`src/rtl/dmem_arbiter.sv`:
```
// Two-lane arbiter sharing a single-port data memory between the dual-issue MEM-stage lanes.
// Define DMEM_ARB_PERF_EN to add the perf_accesses / perf_conflicts counters.
module dmem_arbiter #(
    parameter int unsigned MEM_LATENCY = 1
) (
    input  logic        CLOCK,
    input  logic        RESET,
    input  logic        l0_req,
    input  logic        l0_we,
    input  logic [63:0] l0_addr,
    input  logic [63:0] l0_wdata,
    input  logic        l1_req,
    input  logic        l1_we,
    input  logic [63:0] l1_addr,
    input  logic [63:0] l1_wdata,
    output logic        l0_gnt,
    output logic        l1_gnt,
    output logic        l0_done,
    output logic        l1_done,
    output logic [63:0] l0_rdata,
    output logic [63:0] l1_rdata,
    output logic        busy,
    output logic [63:0] mem_address,
    output logic [63:0] mem_data_in,
    output logic        control_memwrite,
    output logic        control_memread,
    input  logic [63:0] mem_data_out
`ifdef DMEM_ARB_PERF_EN
    ,
    output logic [31:0] perf_accesses,
    output logic [31:0] perf_conflicts
`endif
);

    localparam int unsigned CntW = (MEM_LATENCY > 1) ? $clog2(MEM_LATENCY) : 1;
    localparam logic [CntW-1:0] CntInit = CntW'(MEM_LATENCY - 1);

    typedef enum logic {
        StIdle,
        StAccess
    } state_e;

    state_e          state_q, state_d;
    logic            prio_q, prio_d;
    logic [CntW-1:0] cnt_q, cnt_d;
    logic            lane_q, lane_d;
    logic            we_q, we_d;
    logic [63:0]     addr_q, addr_d;
    logic [63:0]     wdata_q, wdata_d;
    logic            memread_q, memread_d;
    logic            memwrite_q, memwrite_d;
    logic            done0_q, done0_d;
    logic            done1_q, done1_d;
    logic [63:0]     rdata0_q, rdata0_d;
    logic [63:0]     rdata1_q, rdata1_d;

    logic idle;
    logic gnt0;
    logic gnt1;

    // prio names the lane that wins when both request in the same IDLE cycle.
    always_comb begin
        idle = (state_q == StIdle);
        gnt0 = idle & l0_req & (~l1_req | ~prio_q);
        gnt1 = idle & l1_req & (~l0_req | prio_q);
    end

    always_comb begin
        state_d    = state_q;
        prio_d     = prio_q;
        cnt_d      = cnt_q;
        lane_d     = lane_q;
        we_d       = we_q;
        addr_d     = addr_q;
        wdata_d    = wdata_q;
        memread_d  = memread_q;
        memwrite_d = memwrite_q;
        done0_d    = 1'b0;
        done1_d    = 1'b0;
        rdata0_d   = rdata0_q;
        rdata1_d   = rdata1_q;

        unique case (state_q)
            StIdle: begin
                if (gnt0 | gnt1) begin
                    lane_d     = gnt1;
                    we_d       = gnt1 ? l1_we : l0_we;
                    addr_d     = gnt1 ? l1_addr : l0_addr;
                    wdata_d    = gnt1 ? l1_wdata : l0_wdata;
                    cnt_d      = CntInit;
                    prio_d     = ~gnt1;
                    memread_d  = gnt1 ? ~l1_we : ~l0_we;
                    memwrite_d = gnt1 ? l1_we : l0_we;
                    state_d    = StAccess;
                end
            end
            StAccess: begin
                if (cnt_q == '0) begin
                    state_d    = StIdle;
                    memread_d  = 1'b0;
                    memwrite_d = 1'b0;
                    if (lane_q) begin
                        done1_d  = 1'b1;
                        rdata1_d = we_q ? 64'd0 : mem_data_out;
                    end else begin
                        done0_d  = 1'b1;
                        rdata0_d = we_q ? 64'd0 : mem_data_out;
                    end
                end else begin
                    cnt_d = cnt_q - 1'b1;
                end
            end
            default: begin
                state_d = StIdle;
            end
        endcase
    end

    always_ff @(posedge CLOCK or negedge RESET) begin
        if (!RESET) begin
            state_q    <= StIdle;
            prio_q     <= 1'b0;
            cnt_q      <= '0;
            lane_q     <= 1'b0;
            we_q       <= 1'b0;
            addr_q     <= 64'd0;
            wdata_q    <= 64'd0;
            memread_q  <= 1'b0;
            memwrite_q <= 1'b0;
            done0_q    <= 1'b0;
            done1_q    <= 1'b0;
            rdata0_q   <= 64'd0;
            rdata1_q   <= 64'd0;
        end else begin
            state_q    <= state_d;
            prio_q     <= prio_d;
            cnt_q      <= cnt_d;
            lane_q     <= lane_d;
            we_q       <= we_d;
            addr_q     <= addr_d;
            wdata_q    <= wdata_d;
            memread_q  <= memread_d;
            memwrite_q <= memwrite_d;
            done0_q    <= done0_d;
            done1_q    <= done1_d;
            rdata0_q   <= rdata0_d;
            rdata1_q   <= rdata1_d;
        end
    end

    assign l0_gnt           = gnt0;
    assign l1_gnt           = gnt1;
    assign l0_done          = done0_q;
    assign l1_done          = done1_q;
    assign l0_rdata         = rdata0_q;
    assign l1_rdata         = rdata1_q;
    assign busy             = (state_q == StAccess);
    assign mem_address      = addr_q;
    assign mem_data_in      = wdata_q;
    assign control_memread  = memread_q;
    assign control_memwrite = memwrite_q;

`ifdef DMEM_ARB_PERF_EN
    logic [31:0] perf_acc_q, perf_acc_d;
    logic [31:0] perf_conf_q, perf_conf_d;

    always_comb begin
        perf_acc_d  = perf_acc_q;
        perf_conf_d = perf_conf_q;
        if (gnt0 | gnt1) begin
            perf_acc_d = perf_acc_q + 32'd1;
        end
        if (idle & l0_req & l1_req) begin
            perf_conf_d = perf_conf_q + 32'd1;
        end
    end

    always_ff @(posedge CLOCK or negedge RESET) begin
        if (!RESET) begin
            perf_acc_q  <= 32'd0;
            perf_conf_q <= 32'd0;
        end else begin
            perf_acc_q  <= perf_acc_d;
            perf_conf_q <= perf_conf_d;
        end
    end

    assign perf_accesses  = perf_acc_q;
    assign perf_conflicts = perf_conf_q;
`endif

endmodule
```
`config.mk`:
```
export PLATFORM = ihp-sg13g2
export DESIGN_NAME = dmem_arbiter
export DESIGN_NICKNAME = d
export VERILOG_FILES = /design/src/rtl/dmem_arbiter.sv
export SDC_FILE = /design/constraint.sdc
export NUM_CORES = 1
export LEC_CHECK = 0
export BUFFER_PORTS_ARGS = -buffer_cell sg13g2_buf_2
export CELL_PAD_IN_SITES_DETAIL_PLACEMENT = 1
export CELL_PAD_IN_SITES_GLOBAL_PLACEMENT = 1
export CORE_MARGIN = 25
export CORE_UTILIZATION = 37
export DETAILED_ROUTE_END_ITERATION = 12
export HOLD_SLACK_MARGIN = 0.15
export PLACE_DENSITY = 0.89
export SLEW_MARGIN = 0
export SYNTH_ARGS = -nofsm -noshare
export SYNTH_HDL_FRONTEND = slang
export SYNTH_SLANG_ARGS = --single-unit
```
`constraint.sdc`:
```
create_clock -name CLOCK -period 1 [get_ports CLOCK]
set_clock_uncertainty 0.1 [all_clocks]
set_input_delay 0.1 -clock CLOCK [delete_from_list [all_inputs] [get_ports CLOCK]]
set_output_delay 0.1 -clock CLOCK [all_outputs]
set_load 0.01 [all_outputs]
```
# Word level (Yosys, flattened, before mapping)
# Index checks and enable logic that the tools add are counted.
[op_classes] n_bitwise=16 eq_ne=2 reduce_logical=4 addsub=1 n_mux=22
[ops] operator="$mux W64" n=3
[ops] operator="$mux W1" n=15
[ops] operator="$not A1 Y1" n=9
[ops] operator="$pmux W1 S2" n=4
[ops] operator="$reduce_and A3 Y1" n=2
[ops] operator="$and A1 B1 Y1" n=4
[ops] operator="$reduce_and A2 Y1" n=2
[ops] operator="$or A1 B1 Y1" n=3
[ops] operator="$ne A2 B1 Y1 const B" n=1
[ops] operator="$ne A2 B2 Y1 const B" n=1
[ops] operator="$sub A1 B1 Y1 const B" n=1
[totals] input_bits=326 wordCells=58 register_bits=265

# Logic depth before layout (Yosys ltp)
# Gate-level depths: netlist of run 1.
[logic_depth] word_depth=6 mapped_depth=6

# Worst setup path after synthesis of run 1
# Ideal clock, no wire load.
[synth_path] kind="flip-flop to flip-flop" startpoint="register state_q (netlist: busy)" endpoint="register addr_q[51] (netlist: mem_address[51])" t_arrival_ns=0.728 slack_ns=0.052 path_stages_with_launch=7 period_less_slack_ns=0.948 cell_sequence="dfrbpq_1 -> buf_8 -> nor2b_2 -> buf_4 -> buf_4 -> nand3_1 -> nand3_1"
[synth_between] elab_chain_len=5 word_cells_on_any_way=8 classes_between="mux: 1; bitwise: 6; reduce/logical: 1"
[synth_rtl] item="start, declared" line_no="43" text="state_e state_q, state_d;"
[synth_rtl] item="start signal, assigned" line_no="121" text="state_q <= StIdle;"
[synth_rtl] item="start signal, assigned" line_no="135" text="state_q <= state_d;"
[synth_rtl] item="$not A1 Y1 (no source line) (*)"
[synth_rtl] item="$and A1 B1 Y1 (on tied branches) (2 in a row)" line_no="64, 65"
[synth_rtl] item="$or A1 B1 Y1" line_no="85" text="if (gnt0 | gnt1) begin"
[synth_rtl] item="$reduce_and A2 Y1 (no source line)"
[synth_rtl] item="end signal, assigned" line_no="140" text="addr_q <= addr_d;"
[synth_rtl] item="end, declared" line_no="48" text="logic [63:0] addr_q, addr_d;"
# Mark *: on every way between the ends. The rest lies on a longest branch, timed or not.
# A chain may end at the register's enable or synchronous reset.

# Final worst setup path of run 1
[layout_path] startpoint="register prio_q" endpoint="register addr_q[13] (netlist: mem_address[13])"
[layout_between] elab_chain_len=5 word_cells_on_any_way=8 classes_between="mux: 1; bitwise: 6; reduce/logical: 1"
[layout_rtl] item="start, declared" line_no="44" text="logic prio_q, prio_d;"
[layout_rtl] item="start signal, assigned" line_no="136" text="prio_q <= prio_d;"
[layout_rtl] item="$not A1 Y1" line_no="64" text="gnt0 = idle & l0_req & (~l1_req | ~prio_q);"
[layout_rtl] item="$or A1 B1 Y1" line_no="64"
[layout_rtl] item="$and A1 B1 Y1" line_no="64"
[layout_rtl] item="$or A1 B1 Y1" line_no="85"
[layout_rtl] item="$reduce_and A2 Y1 (no source line)"
# Several ways; a longest one is shown, not always the timed one.

==> results of run 1 <==
[through the flow]
stage | util, % | cells | hold WS (ns)
after global routing | 76.25 | 2527 | 0.1956
after detailed placement | 52.41 | 2037 | 0.1762
after global placement | 52.38 | 2035 | 0.1707
after CTS | 71.57 | 2456 | 0.1566
final | 76.25 | 2527 | 0.1884
after floorplan | - | 1254 | 0.09701
[cells by family (layout without fill, tap and decap cells)]
family	after synthesis	count (layout)	share of synthesized area (%)
AO/OA/AOI/OAI	261	261	11.62
buffers and inverters	163	1434	6.704
flip-flops	264	264	59.37
AND/OR/NAND/NOR	566	566	22.31
other	0	2	0
[cells in the final DEF, fill, tap and decap left out]
cell,netlist,routed
buf_2,56,651
dlygate4sd3_1,0,323
nand3_1,297,297
dfrbpq_1,264,262
o21ai_1,230,230
buf_16,0,156
buf_8,3,148
nand2_1,196,125
buf_1,38,86
nand2_2,1,72
inv_1,38,35
a221oi_1,30,30
buf_4,27,30
nor3_1,31,21
nor4_2,0,18
nor4_1,30,12
nor3_2,0,10
nor2b_2,3,3
antennanp,0,2
inv_4,0,2
or2_1,2,2
dfrbpq_2,0,2
nand2b_2,1,1
and2_2,0,1
inv_8,0,1
nand2b_1,1,1
nor2_2,1,1
inv_2,1,1
a21oi_1,1,1
and3_1,1,1
or3_1,1,1
dlygate4sd2_1,0,1
[repair_timing]
action | 4_1_cts | 5_1_grt
endpoints found under the setup margin | 235 | 347
hold endpoints to repair | 270 | 0
gates resized for setup | 331 | 244
setup buffers | 48 | 92
hold buffers | 324 | 0
pin swaps | 268 | 173
[routing by layer]
| metal | GRT usage, % | wire [microns] | up-vias |
|---|---|---|---|
| Metal5 | 0.01611 | 874 | - |
| Metal4 | 3.043 | 19980 | 82 |
| Metal3 | 28.11 | 61300 | 1980 |
| Metal2 | 46.13 | 67290 | 9896 |
| Metal1 | - | - | 7171 |
[worst paths after layout]
path                              start         endpoint  slack, ns
max in group asynchronous         RESET     l1_rdata[24]      -0.12
max reg2reg                      prio_q  mem_address[13]      -0.38
min                        l0_rdata[20]     l0_rdata[20]       0.19
min reg2reg                l0_rdata[20]     l0_rdata[20]       0.19
max                              prio_q  mem_address[13]      -0.38
min in group asynchronous         RESET     l1_rdata[62]       0.39
[final cells by class]
cell class,count,area [sq um]
inverter,39,237.7
sequential,264,12940
clock buffer,49,2027
multi-input combinational,827,7920
timing repair buffer,1346,20790
fill,3196,13680
antenna,2,10.89
[cell usage after synthesis]
library cell    n
a21oi_1         1
nor2_2          1
or3_1           1
a221oi_1       30
nor4_1         30
inv_1          38
buf_2          56
and2_1          1
buf_4          27
inv_2           1
or2_1           2
nand2_1       196
nor2b_2         3
and3_1          1
nand2b_1        1
buf_8           3
nand2_2         1
nand2b_2        1
dfrbpq_1      264
nand3_1       297
buf_1          38
o21ai_1       230
nor3_1         31
[where the power goes]
| part | total [W] | switching [W] | internal [W] |
|---|---|---|---|
| Clock | 0.0105 | 0.00401 | 0.00646 |
| Combinational | 0.0157 | 0.00810 | 0.00765 |
| Sequential | 0.0204 | 0.00195 | 0.0185 |
| Total | 0.0466 | 0.0141 | 0.0326 |
[worst register-to-register path: stages, from the launching register on]
cell	delay (ns)
dfrbpq_2	0.21
nand2b_2	0.12
buf_8	0.10
buf_8	0.07
buf_8	0.07
buf_16	0.08
buf_16	0.08
buf_1	0.10
nand3_1	0.23
nand3_1	0.10
[sequential cells by signal (all words and copies together) (netlist names)]
signal,count
busy,1
we_q,1
mem_data_in,64
l0_rdata,64
l0_done,1
mem_address,64
control_memwrite,1
lane_q,1
l1_rdata,64
l1_done,1
control_memread,1
prio_q,1
==> run metrics, run 1 <==
Syn Inst Count 1,254; crit start category register; Power Density 1062 nW/um^2; Yosys top cell area share 59.37%; final worst slack -0.3786 ns; Detailed Route Iter0 Violations ~2,500; fmax 0.7254 GHz; GRT Total Usage 18.78%; Area after DPL 30,190 sq um; post-synthesis sequential area ratio 59.37%; critical path class register to register; static leakage 1121 nW; ranking of synthesized cells by area dfrbpq_1 59%, nand3_1 12%, o21ai_1 9.6%; crit path capture type register; GP Congestion 0.6561; initial antenna violation count 2; largest net degree at the start of global routing 9; net count after synthesis 1,580; status finished with violations; DRC viols 0; Tightest Hold Check Type register to register; Mean Syn Cell Area about 17 sq um; worst path required time around 1.1 ns; via count of the first global-routing pass approximately 17,000; Worst path depth 9; # setup viols final between 300 and 400; Core Region 57,610 sq um; slew of the pin with the lowest slew margin 0.3469 ns; Clock Path Buffers 3; Total Power 0.04663 W; Max-Cap Viols 0; first-pass GRT wire length ~170 mm; most frequent CP cell buf_8; Final Hold Fails 0; RSZ-0062 raised after global routing true; violated checks setup timing; H-tree lvl count 3; max-slew violation count 0; part of the cycle the worst path needs 137.9%; TNS Setup -51.78 ns; Starting Density 37.81%; R2R cell count 9; CP Max Fanout 5; Worst Path Buf+Inv 6; WHS Path Cells 2; max incr delay on CP 0.23 ns; site row count 63; die width 292.7 microns; library cells used by synthesis 23; Clock Latency Late Sink 0.31 ns; Total Wirelength between 100 and 150 mm; vias per cell 7.570; max-fanout violation count 0; layout cell share with drive strength beyond 1 43.45%; Final min period 1.379 ns; die height between 200 and 300 microns; CP delay by family, top buffers and inverters; CP cell instances nand2b_2, buf_8, buf_8, buf_8, buf_16, buf_16, buf_1, nand3_1, nand3_1; Post-Syn Area approximately 22,000 sq um; total CTS buffers 42; pre-CTS setup slack -0.1451 ns; Slew headroom 86.16%; Routed Antenna Nets 0; post-DP HPWL just over 70 mm; total gr overflow 0; I/O Buffers 588; Final nets 2,846; clock transition at the registers of the reported paths 0.03 ns; Tap Cells 0; CTS tree done; WL/cell 59.14 microns; Yosys Warn Count 1; synthesis-stage register bit count 264; VDD IR max 16,960 uV; DIE AREA 85,640 sq um; CP max stage cell nand3_1; CTS Sinks 264; clk root buf buf_8; top-level I/O count between 500 and 600; cell taking the most area after synthesis dfrbpq_1; Vias ~19,000; final instance area 43,930 sq um; CP arrival approximately 1.5 ns; first-pass detailed-route iteration total 5; Area Overhead vs Synth 101.6%
Power figures use the tool's default switching activity.
==> run 2, diff against run 1 <==
- ABC_AREA: default -> 1
- PLACE_DENSITY: 0.89 -> 0.88
==> run 2 against run 1 <==
The run still ends with setup timing unresolved. Worst setup slack improved by 0.015 ns. Synthesized cell count shrank 10%. Global-route usage is 2.0 points lower. First-iteration DRC count shrank 25%. Area after synthesis fell by 2.6%. Cell count is 10% lower. Die area is 2.2% lower. Critical path depth stayed put. Clock power barely moved. Count of clock-buffer cells in the layout unchanged. Sequential power hardly changed. Combinational power down 19%. Critical path type unchanged.
==> run metrics, run 2 <==
library cells used by synthesis 19; total CTS buffers 42; layout cell share with drive strength beyond 1 between 40 and 50%; commonest non-fill, non-tap cell in the layout buf_2; dpl cells 1,842; net count after synthesis about 1,500; fillcell total around 3,100; H-tree lvl count 3; cts hold-fix bufs between 300 and 400; GP Congestion about 0.64; cell taking the most area after synthesis dfrbpq_1; Max-Cap Viols 0; final worst slack -0.3634 ns; max-fanout violation count 0; static leakage 1233 nW; I/O Buffers 588; Power Density 1082 nW/um^2; clk root buf buf_8; Syn Inst Count 1,125; Routed Antenna Nets 0; Yosys top cell area share 60.95%; VDD IR max 41,950 uV; synth cell count leaders 449 x nand2_1, 264 x dfrbpq_1, 130 x nand3_1, 128 x mux2_1, 66 x nor2b_1; Tightest Hold Check Type register to register; commonest cells after routing, fill and taps aside 615 x buf_2, 323 x dlygate4sd3_1, 261 x dfrbpq_1, 260 x nand2_1, 191 x nand2_2; max-slew violation count 0; cell with the most instances after synthesis nand2_1; initial antenna violation count 2; Clock Latency Late Sink roughly 0.30 ns; synthesis-stage register bit count 264; TNS Setup -44.95 ns; worst path required time between 1 and 1.5 ns; crit path capture type register; Yosys Warn Count 1; post-DP HPWL 62.65 mm; Vias roughly 16,000; Worst Hold Slack 0.2206 ns; post-synthesis sequential area ratio 60.95%; Metal3 wire length 49.19 mm; GRT Total Usage 16.79%; fmax 0.7335 GHz; violated checks setup timing; via count of the first global-routing pass 14,919; Starting Density 37.88%; die height 289.5 microns; first-pass detailed-route iteration total 5; part of the cycle the worst path needs 136.3%; Final min period 1.363 ns; critical path class register to register; first-pass GRT wire length 152.5 mm; Metal2 wire length ~65 mm; pre-CTS setup slack -0.1525 ns; Slew headroom around nine tenths; RSZ-0062 raised after global routing true; CP arrival 1.44 ns; CP Max Fanout 5; Total Wirelength 130.6 mm; Max Used Layer Metal5; DRC viols 0; total gr overflow 0; crit start category register; # setup viols final about 290; fin cells approximately 2,300; site row count 62; die width 289.5 microns; Mean Syn Cell Area around 19 sq um; CTS Sinks 264; Tap Cells 0; status finished with violations; Final Hold Fails 0; Core Util, Final 71.97%; Core Region 56,020 sq um; vias per cell ~7.0; largest net degree at the start of global routing 9; slew of the pin with the lowest slew margin 0.2919 ns; DIE AREA about 84,000 sq um; Final nets 2,589; Main synth FF type dfrbpq_1; top-level I/O count 589; clock transition at the registers of the reported paths approximately 0.03 ns; WL/cell 57.47 microns; Metal4 wire len 15.87 mm; Detailed Route Iter0 Violations 1,899; ranking of synthesized cells by area dfrbpq_1 61%, nand2_1 15%, mux2_1 11%; Clock Path Buffers 3; Post-Syn Area around 21,000 sq um; CTS tree done; Area Overhead vs Synth 90.00%
-- run 2: kinds of logic after synthesis --
group | count (synthesis) | synth area share, %
muxes | 128 | 10.94
DFF | 264 | 60.95
AOI/OAI and AO/OA | 5 | 0.2736
buffers and inverters | 78 | 3.848
and+or+nand+nor | 650 | 23.98
-- run 2: worst paths after layout --
check | start | end | slack [ns] | cells after the start
setup / recovery | busy | mem_address[25] | -0.36 | 9
hold / removal | l0_rdata[18] | l0_rdata[18] | 0.22 | 1
setup reg to reg | busy | mem_address[25] | -0.36 | 9
hold reg to reg | l0_rdata[18] | l0_rdata[18] | 0.22 | 1
max in group asynchronous | RESET | mem_data_in[9] | -0.04 | 5
min in group asynchronous | RESET | mem_data_in[36] | 0.36 | 2
-- run 2: final cells by class --
cell class	instances	area, sq um	share of cell area [%]
inverter	8	68.95	0.1710
timing repair buffer	1164	17080	42.37
clock buffer	49	2027	5.027
sequential	264	12940	32.09
antenna	5	27.22	0.06750
multi-input combinational	783	8174	20.27
-- run 2: per-stage QoR --
| stage | power (W) | instance area, sq um |
|---|---|---|
| 6_report | 0.04361 | 40320 |
| 5_1_grt | 0.04437 | 40320 |
| 3_5_place_dp | 0.02871 | 29040 |
| 4_1_cts | 0.04027 | 37950 |
| 3_3_place_gp | 0.02828 | 29040 |
| 2_1_floorplan | 0.02304 | 21220 |
-- run 2: critical path: stages, from the launching register on --
cell and delay, ns:
dfrbpq_2 0.23, nor2_2 0.12, buf_2 0.13, buf_2 0.10, buf_8 0.09, buf_2 0.10
nand3_1 0.09, nand2_1 0.08, nand2_1 0.12, nand2_1 0.08
-- run 2: what timing repair did --
action,in CTS,in global routing
endpoints found under the hold margin,304,1
pin swaps,22,91
resized for setup,148,284
setup buffers,31,26
setup endpoints to repair,258,262
-- run 2: per-layer routing --
| metal | up-vias | global-route usage (%) |
|---|---|---|
| Metal3 | 1392 | 22.72 |
| Metal5 | - | 0 |
| Metal1 | 6164 | - |
| Metal2 | 8327 | 43.91 |
| Metal4 | 27 | 3.090 |
-- run 2: power by group --
part	switching [W]	total (W)	internal (W)
logic	0.00624	0.0127	0.00649
clock network	0.00392	0.0104	0.00646
registers	0.00186	0.0205	0.0186
==> run 3, diff against run 2 <==
- CTS_CLUSTER_SIZE: default -> 6
- REMOVE_ABC_BUFFERS: default -> 1
==> run 3 against run 2 <==
The run still ends with setup timing unresolved. Critical path type unchanged. Sequential power about the same. Power increased by 5.3%. First-iteration DRC count increased by 14%. Clock power increased by 14%. Combinational power increased by 6%. Worst setup slack got worse by 0.015 ns.
==> run metrics, run 3 (synthesis results as in run 2) <==
clock transition at the registers of the reported paths 0.03 ns; part of the cycle the worst path needs 137.9%; static leakage about 1200 nW; final worst slack -0.3786 ns; DRC viols 0; Slew headroom 89.11%; layout cell share with drive strength beyond 1 47.10%; RSZ-0062 raised after global routing true; Total Wirelength 139.1 mm; Max-Cap Viols 0; Area Overhead vs Synth 95.60%; CTS Sinks roughly 260; initial antenna violation count 2; Metal4 wire len 19.26 mm; # setup viols final 266; area of the multi-input gates 8228 sq um; worst path required time 1.03 ns; crit start category register; Core Region 56,020 sq um; GP Congestion 0.6542; WHS Path Cells 7; Tap Cells 0; Clock Latency Late Sink 0.33 ns; Detailed Route Iter0 Violations 2,159; Clock Path Buffers 3; Net Switching between 0.01 and 0.015 W; site row count a little over 60; via count of the first global-routing pass 15,111; Cell Int Power between 0.03 and 0.04 W; CP Max Fanout 8; reg2reg end mem_address[45]; Starting Density 37.88%; critical path class register to register; die width between 200 and 300 microns; status finished with violations; total CTS buffers between 50 and 60; I/O Buffers 588; commonest non-fill, non-tap cell in the layout buf_2; largest net degree at the start of global routing 9; DIE AREA 83,800 sq um; Final nets 2,638; post-DP HPWL 64.33 mm; Seq pwr share 44.9%; CTS tree done; hold path startpoint l0_req; WHS Endpoint prio_q; Core Util, Final 74.09%; max-slew violation count 0; fillcell total 3,011; first-pass GRT wire length 160.6 mm; WL/cell 60.04 microns; Power Density 1106 nW/um^2; Comb power frac between 20 and 30%; CP arrival 1.41 ns; clock power share a little over a quarter; fmax between 0.7 and 0.8 GHz; first-pass detailed-route iteration total 5; Final Hold Fails 0; Metal2 wire length 65.96 mm; top-level I/O count 589; max-fanout violation count 0; commonest cells after routing, fill and taps aside 621 x buf_2, 323 x dlygate4sd3_1, 261 x dfrbpq_1, 253 x nand2_1, 198 x nand2_2; clk root buf buf_8; crit path capture type register; Total Power 0.04591 W; switching share of power between 20 and 30%; reg2reg start busy; Vias 16,471; die height 289.5 microns; Routed Antenna Nets 0; GRT Total Usage 17.91%; Tightest Hold Check Type input port to register; FF/Latch Area roughly 13,000 sq um; violated checks setup timing; total gr overflow 0; H-tree lvl count 3; vias per cell ~7.1; Metal3 wire length roughly 53 mm; R2R cell count 9; VDD IR max 21,430 uV; reg2reg setup slack -0.38 ns; Final min period about 1.4 ns; slew of the pin with the lowest slew margin 0.2730 ns
==> run 3: worst max-delay path by stage <==
stage,start,end,slack (ns)
2_1_floorplan,l0_req,control_memwrite,-3.28
3_3_place_gp,l1_req,mem_data_in[56],-0.08
3_5_place_dp,l1_req,mem_address[10],-0.27
4_1_cts,busy,l1_gnt,-0.21
5_1_grt,busy,mem_data_in[45],-0.43
6_report,busy,mem_address[45],-0.38
==> run 3: layout make-up <==
cell class | count | area share, %
inverters | 8 | 0.1705
multi-input cells | 783 | 19.82
diodes | 2 | 0.02623
clock buffers | 57 | 5.757
flip-flops and latches | 264 | 31.17
repair buffers | 1202 | 43.05
==> run 3: metal layers <==
metal	track usage [%]	part of all wire, %
Metal2	45.97	47
Metal3	24.63	38
Metal4	3.665	14
Metal5	0	0.27
==> run 3: repair_timing <==
action,CTS,global route
endpoints found under the setup margin,239,265
resized for setup,197,308
endpoints found under the hold margin,295,0
hold buffers,323,0
pin swaps,22,78
setup buffers,37,61
==> run 3: power by group through the flow <==
| stage | Clock [W] | Combinational (W) | Sequential, W |
|---|---|---|---|
| after floorplan | 0 | 0.00290 | 0.0203 |
| after global placement | 0 | 0.00843 | 0.0198 |
| after detailed placement | 0 | 0.00874 | 0.0199 |
| after CTS | 0.0113 | 0.0108 | 0.0200 |
| after global routing | 0.0121 | 0.0137 | 0.0208 |
| final | 0.0119 | 0.0134 | 0.0206 |
==> run 3: through the flow <==
stage	setup slack (ns)	std cells	setup TNS, ns	hold slack (ns)	cell area, sq um
4_1_cts	-0.2098	2263	-14.58	0.1599	38680
5_1_grt	-0.4287	2316	-46.73	0.1816	41510
3_5_place_dp	-0.2678	1849	-12.71	0.1847	28840
3_3_place_gp	-0.08366	1847	-7.777	0.1821	28820
2_1_floorplan	-3.277	1055	-558.58	0.09701	20450
6_report	-0.3786	2316	-35.01	0.1712	41510
==> run 3: critical path: stages (launching register included) <==
cell      delay [ns]
dfrbpq_2        0.21
inv_4           0.05
o21ai_1         0.11
buf_8           0.14
buf_16          0.09
buf_16          0.07
buf_16          0.07
buf_16          0.08
nand2_2         0.05
nand3_1         0.22
